==> config.mk <==
export PLATFORM = asap7
export DESIGN_NAME = shift_load_arbiter
export DESIGN_NICKNAME = d
export VERILOG_FILES = /design/src/rtl/shift_pkg.sv /design/src/rtl/shift_load_arbiter_rr_arbiter2.sv /design/src/rtl/shift_load_arbiter.sv
export SDC_FILE = /design/constraint.sdc
export NUM_CORES = 1
export LEC_CHECK = 0
export ABC_AREA = 1
export BUFFER_PORTS_ARGS = -buffer_cell BUFx2_ASAP7_75t_R
export CAP_MARGIN = 20
export CORE_MARGIN = 1
export CORE_UTILIZATION = 55
export CORNER = WC
export DETAILED_ROUTE_END_ITERATION = 6
export HOLD_SLACK_MARGIN = 5.0
export PLACE_DENSITY = 0.74
export SKIP_CTS_REPAIR_TIMING = 1
export SLEW_MARGIN = 5
export SYNTH_ARGS = -nofsm -noshare
export SYNTH_HDL_FRONTEND = slang
export SYNTH_SLANG_ARGS = --single-unit
export TNS_END_PERCENT = 20
==> constraint.sdc <==
# times in ps, capacitances in fF
create_clock -name clk_100MHz -period 590 [get_ports clk_100MHz]
set_input_delay 0 -clock clk_100MHz [delete_from_list [all_inputs] [get_ports clk_100MHz]]
set_output_delay 0 -clock clk_100MHz [all_outputs]
set_load 2 [all_outputs]
==> src/rtl/shift_pkg.sv <==
// Shared state encoding, constants and helpers for the shift_load_arbiter slice.
`timescale 1ns/1ps
package shift_pkg;

  typedef enum logic [1:0] {
    IDLE  = 2'd0,
    SHIFT = 2'd1,
    DONE  = 2'd2
  } state_t;

  localparam int REQ_N       = 2;
  localparam int DEFAULT_DIV = 25000000;

  function automatic logic [REQ_N-1:0] onehot2(input logic id);
    return id ? 2'b10 : 2'b01;
  endfunction

endpackage

==> src/rtl/shift_load_arbiter_rr_arbiter2.sv <==
// rr_arbiter2: combinational two-way round-robin winner select.
`timescale 1ns/1ps
module rr_arbiter2
  import shift_pkg::*;
(
  input  logic [REQ_N-1:0] req,
  input  logic             last_served,
  output logic             valid,
  output logic             winner
);

  always_comb begin
    valid  = |req;
    winner = 1'b0;
    case (req)
      2'b01:   winner = 1'b0;
      2'b10:   winner = 1'b1;
      // On contention the requester not served last time wins.
      2'b11:   winner = ~last_served;
      default: winner = 1'b0;
    endcase
  end

endmodule

==> src/rtl/shift_load_arbiter.sv <==
// Round-robin owner of one serial shift chain; serialises the granted word LSB-first.
// Optional latch strobe coincident with done: define SHIFT_LATCH_STROBE_EN.
`timescale 1ns/1ps
module shift_load_arbiter
  import shift_pkg::*;
#(
  parameter int WIDTH = 16,
  parameter int DIV   = DEFAULT_DIV
) (
  input  logic             clk_100MHz,
  input  logic             rst_n,
  input  logic [REQ_N-1:0] req,
  input  logic [WIDTH-1:0] data0,
  input  logic [WIDTH-1:0] data1,
  output logic [REQ_N-1:0] grant,
  output logic             busy,
  output logic             serial_out,
  output logic             shift_en,
  output logic             done,
  output logic             done_id,
  output logic             latch_pulse
);

  localparam int CNT_W = $clog2(DIV + 1);
  localparam int BIT_W = $clog2(WIDTH + 1);
  localparam logic [CNT_W-1:0] TICK_RELOAD = CNT_W'(DIV - 1);
  localparam logic [BIT_W-1:0] LAST_BIT    = BIT_W'(WIDTH - 1);
  localparam logic             STROBE_ON_ENTRY = (DIV == 1);

  state_t           state;
  logic [WIDTH-1:0] shadow;
  logic [WIDTH-1:0] shadow_shr;
  logic [BIT_W-1:0] bit_cnt;
  logic [CNT_W-1:0] tick;
  logic             last_served;
  logic             owner;
  logic             arb_valid;
  logic             arb_winner;
  logic [WIDTH-1:0] win_data;
  logic             last_strobe;

  rr_arbiter2 u_arb (
    .req         (req),
    .last_served (last_served),
    .valid       (arb_valid),
    .winner      (arb_winner)
  );

  assign win_data    = arb_winner ? data1 : data0;
  assign shadow_shr  = shadow >> 1;
  assign last_strobe = (state == SHIFT) && (tick == '0) && (bit_cnt == LAST_BIT);

  // shift_en is registered, so it is raised on the edge where tick reaches 0
  // to land in the same cycle the counter reads 0.
  always_ff @(posedge clk_100MHz or negedge rst_n) begin
    if (!rst_n) begin
      state       <= IDLE;
      grant       <= '0;
      busy        <= 1'b0;
      serial_out  <= 1'b0;
      shift_en    <= 1'b0;
      done        <= 1'b0;
      done_id     <= 1'b0;
      shadow      <= '0;
      bit_cnt     <= '0;
      tick        <= TICK_RELOAD;
      last_served <= 1'b1;
      owner       <= 1'b0;
    end else begin
      shift_en <= 1'b0;
      done     <= 1'b0;
      case (state)
        IDLE: begin
          if (arb_valid) begin
            state      <= SHIFT;
            owner      <= arb_winner;
            grant      <= onehot2(arb_winner);
            busy       <= 1'b1;
            shadow     <= win_data;
            serial_out <= win_data[0];
            bit_cnt    <= '0;
            tick       <= TICK_RELOAD;
            shift_en   <= STROBE_ON_ENTRY;
          end
        end
        SHIFT: begin
          if (tick == '0) begin
            shadow     <= shadow_shr;
            serial_out <= shadow_shr[0];
            bit_cnt    <= bit_cnt + 1'b1;
            tick       <= TICK_RELOAD;
            if (bit_cnt == LAST_BIT) begin
              state       <= DONE;
              grant       <= '0;
              busy        <= 1'b0;
              done        <= 1'b1;
              done_id     <= owner;
              last_served <= owner;
            end else begin
              shift_en <= STROBE_ON_ENTRY;
            end
          end else begin
            tick     <= tick - 1'b1;
            shift_en <= (tick == CNT_W'(1));
          end
        end
        DONE:    state <= IDLE;
        default: state <= IDLE;
      endcase
    end
  end

`ifdef SHIFT_LATCH_STROBE_EN
  always_ff @(posedge clk_100MHz or negedge rst_n) begin
    if (!rst_n) begin
      latch_pulse <= 1'b0;
    end else begin
      latch_pulse <= last_strobe;
    end
  end
`else
  assign latch_pulse = 1'b0;
  logic unused_last_strobe;
  assign unused_last_strobe = last_strobe;
`endif

endmodule

==> flow_metrics.py, run 1 <==
metrics = {
    "status": {
        "status": "complete, no violations",
    },
    "logic_synthesis": {
        "synth.top_cells.by_area": "DFFASRHQNx1 42%, OAI21x1 13%, NOR2x1 6.8%",
        "synth-seq-area-share_pct": 42.3,
        "yosys.cell_count.top_type": "DFFASRHQNx1",
        "async_flop_share_pct": 100,
        "syn-cell-area_sq_um": 50.2,
        "synthCells": 354,
        "syn_area_per_cell_sq_um": 0.142,
        "ys_seq_elements": 56,
        "yosysTopAreaCell": "DFFASRHQNx1",
        "ys_types": 27,
        "ys.flop_type": "DFFASRHQNx1",
        "synth_commonest_cells": "56 x DFFASRHQNx1, 55 x INVx1, 55 x OAI21x1, 39 x NOR2x1, 35 x NAND2x1",
        "synth_top_area_share_pct": 42.3,
        "synth_warnings": 1,
    },
    "worst_setup_path": {
        "endpoint_kind": "flop",
        "cp_num_buf_inv": 4,
        "critPathMaxStageDelay_ps": 128,
        "r2r_cells": 8,
        "cpMaxStageDelayCell": "NOR2x1",
        "required_ps": 659,
        "path_cells": "INVx1 > NAND2x1 > INVx1 > NOR2x1 > AOI221x1 > BUFx2 > OAI21x1 > BUFx2",
        "cp-start-kind": "flop",
        "worstPathArrival_ps": 650,
        "path_delay_family": "simple AND/OR/NAND/NOR gates",
        "r2r_start": "state[0]",
        "reg2reg_to": "shadow[7]",
        "rrSetupSlack_ps": 10,
        "path_max_fanout": 17,
        "critPathKind": "reg -> reg",
    },
    "grt": {
        "groute.usage.overall_pct": 8.44,
        "grt_max_degree": 47,
        "grt_pass1_vias": 3342,
        "grt_pass1_wl_microns": 1500,
        "grt.overflow.total": 0,
    },
    "placement": {
        "portBuffers": 42,
        "placed_area_sq_um": 56.9,
        "gp_congestion": 0.541,
        "hpwl_microns": 661,
        "place_ws_ps": 50.9,
    },
    "power_and_ir_drop": {
        "fin_total_pwr_uw": 208,
        "vdd_drop_max_mv": 1.45,
        "p_per_area_nw_per_um2": 3180,
        "leakagePower_uw": 0.619,
    },
    "finish": {
        "final_nets": 591,
        "area_growth_pct": 30.5,
        "design_area_sq_um": 65.5,
        "antenna_cells": 0,
        "drive_gt1_share_pct": 34.5,
    },
    "run": {
        "max_cap_viol_count": 0,
    },
    "sta": {
        "fin_ws_ps": 9.57,
        "setup-violations-final": 0,
        "hold_viol_final": 0,
        "post-route-min-period_ps": 580,
        "slew_violations": 0,
        "timing.slew.headroom_pct": 15.5,
        "clock_skew_ps": 13.3,
        "post-route-period-util_pct": 98.4,
        "tightest_slew_ps": 270,
        "fmax_mhz": 1720,
    },
    "clock_tree": {
        "cts_tree": "built",
        "clkTransAtPathRegs_ps": 76,
        "htree_levels": 2,
        "clock_latency_ps": 93,
        "clock-sinks": 56,
        "cts_root_buf": "BUFx2",
        "cts_buffer_depth": 2,
        "numCtsBuffers": 5,
    },
    "floorplan": {
        "io_pins": 44,
        "die_h_microns": 11.6,
        "coreArea_sq_um": 89.8,
        "start_util_pct": 55.9,
        "rows": 35,
        "die_x_microns": 11.6,
        "fp.dieArea_sq_um": 133,
    },
    "route": {
        "drtIter0Drc": 27,
        "first_pass_iters": 4,
        "route.vias.total": 3920,
        "avgRoutedWirePerCell_microns": 1.73,
        "final_antenna_net_count": 0,
        "drt-total-wl_microns": 1090,
        "via_per_inst": 6.26,
        "post-route-drc-count": 0,
    },
    "hold_path": {
        "worstHoldPathType": "in -> async",
    },
}
## registers in the layout, indices dropped and copies added (netlist names), 2 cells and up
register and cells:
tick 25, shadow 16, bit_cnt 5, grant 2
state 2
## power breakdown
group	internal [uW]	total, uW	switching, uW	leakage, uW
sequential	85.5	97.7	12.0	0.134
clock	14.0	42.5	28.5	0.0114
combinational	32.9	67.8	34.4	0.473
total	132	208	74.9	0.619
## kinds of logic after synthesis
logic type      Yosys count  share of synthesized area, %
simple gates            112                          21.3
compound gates          105                          26.4
buf+inv                  72                          7.56
flops                    56                          42.3
other cells               2                         0.174
xor+xnor                  7                          2.24
## per-layer routing
| metal | global-route usage (%) | vias to the layer above | wire, microns |
|---|---|---|---|
| M1 | - | 1501 | - |
| M2 | 17.4 | 2151 | 367 |
| M3 | 19.0 | 230 | 597 |
| M4 | 2.20 | 38 | 87 |
| M5 | 2.31 | 0 | 32 |
| M6 | 0 | 0 | 0 |
| M7 | 0 | - | 0 |
## metrics by stage
stage | std cells | utilization [%] | hold slack (ps) | setup TNS [ps]
floorplan | 409 | - | -42.8 | 0
global placement | 512 | 63.4 | 34.8 | 0
detailed placement | 512 | 63.4 | 34.9 | 0
CTS | 520 | 64.2 | -81.2 | 0
global route | 626 | 72.9 | 16.8 | -17.8
finish | 626 | 72.9 | 20.6 | 0
## worst max-delay path by stage
stage | cells after the start | endpoint | slack (ps) | from
2_1_floorplan | 8 | shadow[0] | 116 | tick[1]
3_3_place_gp | 8 | busy | 64 | tick[12]
3_5_place_dp | 8 | grant[1] | 51 | tick[1]
4_1_cts | 8 | grant[1] | 39 | tick[11]
5_1_grt | 8 | shadow[7] | -8 | state[0]
6_report | 8 | shadow[7] | 10 | state[0]
## cell usage in the layout (no fill, tap or decap), types with 5 or more instances in the layout
master       instances
NAND3x1              5
DFFASRHQNx1         56
BUFx2              157
OA21x2               6
AND3x1               6
NAND2x1             35
AOI21x1              8
OAI21x1             55
INVx1               55
AOI221x1            15
AO21x1              13
AND2x2               7
OR3x1                8
NOR2x1              39
XOR2x2               7
TIEHIx1             56
## layout make-up
class | instances | area [sq um]
timing repair buffer | 155 | 11.4
fill | 427 | 24.3
clock buffer | 6 | 0.569
inverter | 56 | 2.48
clock inverter | 2 | 0.160
multi-input combinational | 224 | 25.1
sequential | 56 | 21.2
tie | 57 | 2.49
tap | 70 | 2.04
## worst reg2reg max path: cells and delay by family, from the launching register on
family / cells / stage delay, ps
AND/OR/NAND/NOR: 2 / 200
flip-flops: 1 / 105
AO/OA/AOI/OAI: 2 / 100
buffers and inverters: 4 / 156
Note: power is estimated with default switching activity, not from simulation.
==> run 2: changes to the inputs <==
Settings changed: BUFFER_PORTS_ARGS -buffer_cell BUFx2_ASAP7_75t_R to default, DONT_BUFFER_PORTS from default to 1, PLACE_DENSITY 0.74 to 0.7.
==> flow_metrics.py, run 2 (synthesized netlist as in run 1, its figures left out) <==
metrics = {
    "worst_setup_path": {
        "r2r_start": "state[0]",
        "endpoint_kind": "flop",
        "rrSetupSlack_ps": 14,
        "cp-startpoint": "state[0]",
        "r2r_cells": 8,
        "cp-start-kind": "flop",
        "path_max_fanout": 17,
        "reg2reg_to": "shadow[8]",
        "critPathMaxStageDelay_ps": 132,
        "path_delay_family": "simple AND/OR/NAND/NOR gates",
        "cpMaxStageDelayCell": "NOR2x1",
        "cp_num_buf_inv": 4,
        "required_ps": 653,
        "path_cells": "INVx1 > NAND2x1 > INVx1 > NOR2x1 > AOI221x1 > BUFx2 > BUFx2 > OAI21x1",
        "worstPathArrival_ps": 639,
        "critPathKind": "reg -> reg",
    },
    "finish": {
        "drive_gt1_share_pct": 28.6,
        "postLayoutCoreUtil_pct": 69.3,
        "most-common-layout-cells": "110 x BUFx2, 56 x DFFASRHQNx1, 56 x TIEHIx1, 55 x INVx1, 55 x OAI21x1",
        "final_nets": 545,
        "antenna_cells": 0,
        "regMostFlops": "tick",
        "largest_reg_flops": 25,
        "area_growth_pct": 24.0,
        "fill_cells": 449,
        "layout_commonest_cell": "BUFx2",
        "design_area_sq_um": 62.2,
        "top_regs": "tick x25, shadow x16, bit_cnt x5",
    },
    "grt": {
        "grt_max_degree": 57,
        "grt_pass1_wl_microns": 1410,
        "grt.overflow.total": 0,
        "groute.usage.overall_pct": 8.02,
        "grt_pass1_vias": 3049,
    },
    "placement": {
        "hpwl_microns": 629,
        "placed_area_sq_um": 53.9,
        "gp_congestion": 0.546,
        "portBuffers": 0,
    },
    "hold_path": {
        "min_from": "data1[10]",
        "holdPathEnd": "shadow[10]",
        "whs_path_depth": 4,
        "worstHoldPathType": "in -> reg",
    },
    "floorplan": {
        "rows": 35,
        "coreArea_sq_um": 89.8,
        "die_x_microns": 11.6,
        "die_h_microns": 11.6,
        "io_pins": 44,
        "fp.dieArea_sq_um": 133,
        "start_util_pct": 55.9,
    },
    "sta": {
        "post-route-min-period_ps": 576,
        "timing.slew.headroom_pct": 15.7,
        "post-route-period-util_pct": 97.7,
        "holdWs_ps": -49.6,
        "fmax_mhz": 1730,
        "fin_tns_setup_ps": 0,
        "slew_violations": 0,
        "tightest_slew_ps": 270,
        "setup-violations-final": 0,
        "hold_viol_final": 16,
        "clock_skew_ps": 11.3,
    },
    "route": {
        "via_per_inst": 6.44,
        "drt-total-wl_microns": 1010,
        "first_pass_iters": 2,
        "drtIter0Drc": 42,
        "post-route-drc-count": 0,
        "route.vias.total": 3735,
        "avgRoutedWirePerCell_microns": 1.74,
        "final_antenna_net_count": 0,
    },
    "status": {
        "status": "finished, violations left",
        "violations": "negative hold slack",
    },
    "clock_tree": {
        "clock_latency_ps": 89,
        "cts_buffer_depth": 2,
        "clkTransAtPathRegs_ps": 81,
        "htree_levels": 2,
        "numCtsBuffers": 5,
        "cts_tree": "built",
        "clock-sinks": 56,
        "cts_root_buf": "BUFx2",
    },
    "run": {
        "max_cap_viol_count": 0,
    },
    "power_and_ir_drop": {
        "p_per_area_nw_per_um2": 3240,
        "leakagePower_uw": 0.575,
        "vdd_drop_max_mv": 1.92,
    },
}
[run 2: cell types whose count changed in the layout (fill, tap and decap cells not counted)]
cell	before	now
BUFx3	2	3
BUFx2	157	110
INVx4	1	0
BUFx8	1	2
[run 2: through the flow]
| step | cells | hold slack [ps] | total power, uW | setup WS [ps] |
|---|---|---|---|---|
| 6_report | 580 | -49.6 | 202 | 13.5 |
| 5_1_grt | 580 | -50.5 | 208 | -16.0 |
| 4_1_cts | 479 | -148 | 189 | 40.0 |
| 3_5_place_dp | 471 | -36.6 | 149 | 50.6 |
| 3_3_place_gp | 471 | -36.0 | 148 | 60.6 |
| 2_1_floorplan | 409 | -42.8 | 144 | 116 |
[run 2: worst reg2reg max path: stages, from the launching register on]
cell and delay [ps]:
DFFASRHQNx1 103, INVx1 30, NAND2x1 75, INVx1 43, NOR2x1 132, AOI221x1 70, BUFx2 47, BUFx2 30
OAI21x1 21
[run 2: area by class of cell]
| cell class | count | area [sq um] | area share, % |
|---|---|---|---|
| Inverter | 56 | 2.48 | 3.98 |
| Sequential cell | 56 | 21.2 | 34.1 |
| Clock buffer | 7 | 0.642 | 1.03 |
| Timing Repair Buffer | 109 | 8.19 | 13.2 |
| Clock inverter | 1 | 0.0729 | 0.117 |
| Tie cell | 57 | 2.49 | 4.01 |
| Tap cell | 70 | 2.04 | 3.28 |
| Multi-Input combinational cell | 224 | 25.1 | 40.3 |
[run 2: how the worst max path moves through the flow]
stage	endpoint	slack, ps	cells after the start
final	shadow[8]	14	8
after detailed placement	grant[1]	51	8
after global placement	busy	61	8
after CTS	grant[1]	40	8
after floorplan	shadow[0]	116	8
after global routing	shadow[8]	-16	8
[run 2: power breakdown]
part / internal, uW / switching [uW] / total, uW
logic: 29.6 / 32.5 / 62.5
registers: 85.5 / 11.7 / 97.4
clock network: 14.4 / 27.5 / 41.9
[run 2: metal layers]
metal,up-vias,wire [microns],global-route usage [%]
M1,1409,-,-
M2,2084,349,17.0
M3,212,547,17.2
M4,30,81,2.82
M5,0,28,2.09
M6,0,0,0
M7,-,0,0
==> run 3: changes to the inputs <==
Settings changed: CTS_BUF_LIST from default to BUFx8_ASAP7_75t_R.
==> flow_metrics.py, run 3 (synthesized netlist as in run 1, its figures left out) <==
metrics = {
    "sta": {
        "fin_tns_setup_ps": 0,
        "post-route-period-util_pct": 94.9,
        "grt_setup_unrepaired": "false",
        "clock_skew_ps": 4.66,
        "hold_viol_final": 0,
        "fin_ws_ps": 30.0,
        "setup-violations-final": 0,
        "post-route-min-period_ps": 560,
        "slew_violations": 0,
        "holdWs_ps": 3.49,
        "fmax_mhz": 1790,
        "tightest_slew_ps": 259,
        "timing.slew.headroom_pct": 19.0,
    },
    "placement": {
        "place_ws_ps": 50.6,
        "portBuffers": 0,
        "hpwl_microns": 629,
        "gp_congestion": 0.546,
    },
    "finish": {
        "most-common-layout-cells": "75 x BUFx2, 56 x INVx1, 56 x DFFASRHQNx1, 56 x TIEHIx1, 55 x OAI21x1",
        "drive_gt1_share_pct": 24.1,
        "antenna_cells": 0,
        "largest_reg_flops": 25,
        "fill_cells": 473,
        "layout_commonest_cell": "BUFx2",
        "multi_input_area_sq_um": 25.1,
        "top_regs": "tick x25, shadow x16, bit_cnt x5",
        "area_growth_pct": 20.5,
        "regMostFlops": "tick",
        "ff_latch_area_sq_um": 21.2,
        "final_nets": 516,
    },
    "floorplan": {
        "coreArea_sq_um": 89.8,
        "die_h_microns": 11.6,
        "rows": 35,
        "die_x_microns": 11.6,
        "fp.dieArea_sq_um": 133,
        "io_pins": 44,
        "start_util_pct": 55.9,
    },
    "route": {
        "post-route-drc-count": 0,
        "route.vias.total": 3495,
        "drtIter0Drc": 59,
        "final_antenna_net_count": 0,
        "via_per_inst": 6.34,
        "drt-total-wl_microns": 949,
        "first_pass_iters": 4,
        "avgRoutedWirePerCell_microns": 1.72,
    },
    "clock_tree": {
        "clock_latency_ps": 71,
        "cts_buffer_depth": 2,
        "cts_tree": "built",
        "htree_levels": 2,
        "clkTransAtPathRegs_ps": 29,
        "cts_root_buf": "BUFx8",
        "numCtsBuffers": 5,
        "clock-sinks": 56,
    },
    "status": {
        "status": "complete, no violations",
    },
    "grt": {
        "grt_pass1_vias": 3045,
        "groute.usage.overall_pct": 8.04,
        "grt_pass1_wl_microns": 1420,
        "grt_max_degree": 57,
        "grt.overflow.total": 0,
    },
    "worst_setup_path": {
        "required_ps": 633,
        "endpoint_kind": "flop",
        "worstPathArrival_ps": 603,
        "cp-start-kind": "flop",
        "path_max_fanout": 17,
        "critPathKind": "reg -> reg",
    },
    "run": {
        "max_cap_viol_count": 0,
    },
    "power_and_ir_drop": {
        "p_per_area_nw_per_um2": 3470,
        "vdd_drop_max_mv": 1.83,
        "leakagePower_uw": 0.558,
    },
    "hold_path": {
        "worstHoldPathType": "in -> reg",
    },
}
run 3: cell count changes in the layout (fill, tap and decap cells not counted):
| cell | delta |
|---|---|
| BUFx2 | -35 |
| BUFx8 | +5 |
| INVx1 | +1 |
| INVx2 | +1 |
| BUFx10 | -1 |
run 3: area by class of cell:
type | instances | area share (%)
multi-input combinational | 224 | 41.5
sequential | 56 | 35.1
timing repair buffer | 80 | 10.1
tie | 57 | 4.12
inverter | 56 | 4.10
tap | 70 | 3.38
clock buffer | 5 | 1.45
clock inverter | 3 | 0.289
run 3: per-stage QoR:
step	power [uW]	cells	instance area (sq um)	util, %
finish	210	551	60.4	67.3
detailed placement	149	471	53.9	60.1
global placement	148	471	53.9	60.1
CTS	200	479	55.0	61.2
floorplan	144	409	52.6	-
global route	217	551	60.4	67.3
run 3: report_power, final:
part           switching (uW)  total (uW)  internal (uW)
Combinational            31.8        60.2           28.0
Clock                    28.0        51.9           23.9
Sequential               11.7        97.9           86.0
run 3: path summary, 6_finish.rpt:
check	from	end	slack, ps	cells after the start
max in group asynchronous	rst_n	tick[1]	483	4
hold reg to reg	grant[1]	grant[1]	85	1
setup / recovery	state[0]	shadow[4]	30	8
hold / removal	req[1]	tick[7]	3	4
setup reg to reg	state[0]	shadow[4]	30	8
min in group asynchronous	rst_n	shift_en	18	4
run 3: routing by layer:
layer	vias to the layer above	part of all wire, %	global-route usage, %	wire (microns)
M3	187	54	17.3	515
M5	0	2.1	1.91	20
M7	-	0	0	0
M6	0	0	0	0
M4	27	8.0	3.03	76
M2	1930	35	17.0	336
M1	1351	-	-	-
run 3: critical path, cell delays in order (launching register included):
cell	delay [ps]
DFFASRHQNx1	89
INVx1	30
NAND2x1	74
INVx1	43
NOR2x1	127
AOI221x1	68
BUFx2	49
OAI21x1	18
BUFx2	29
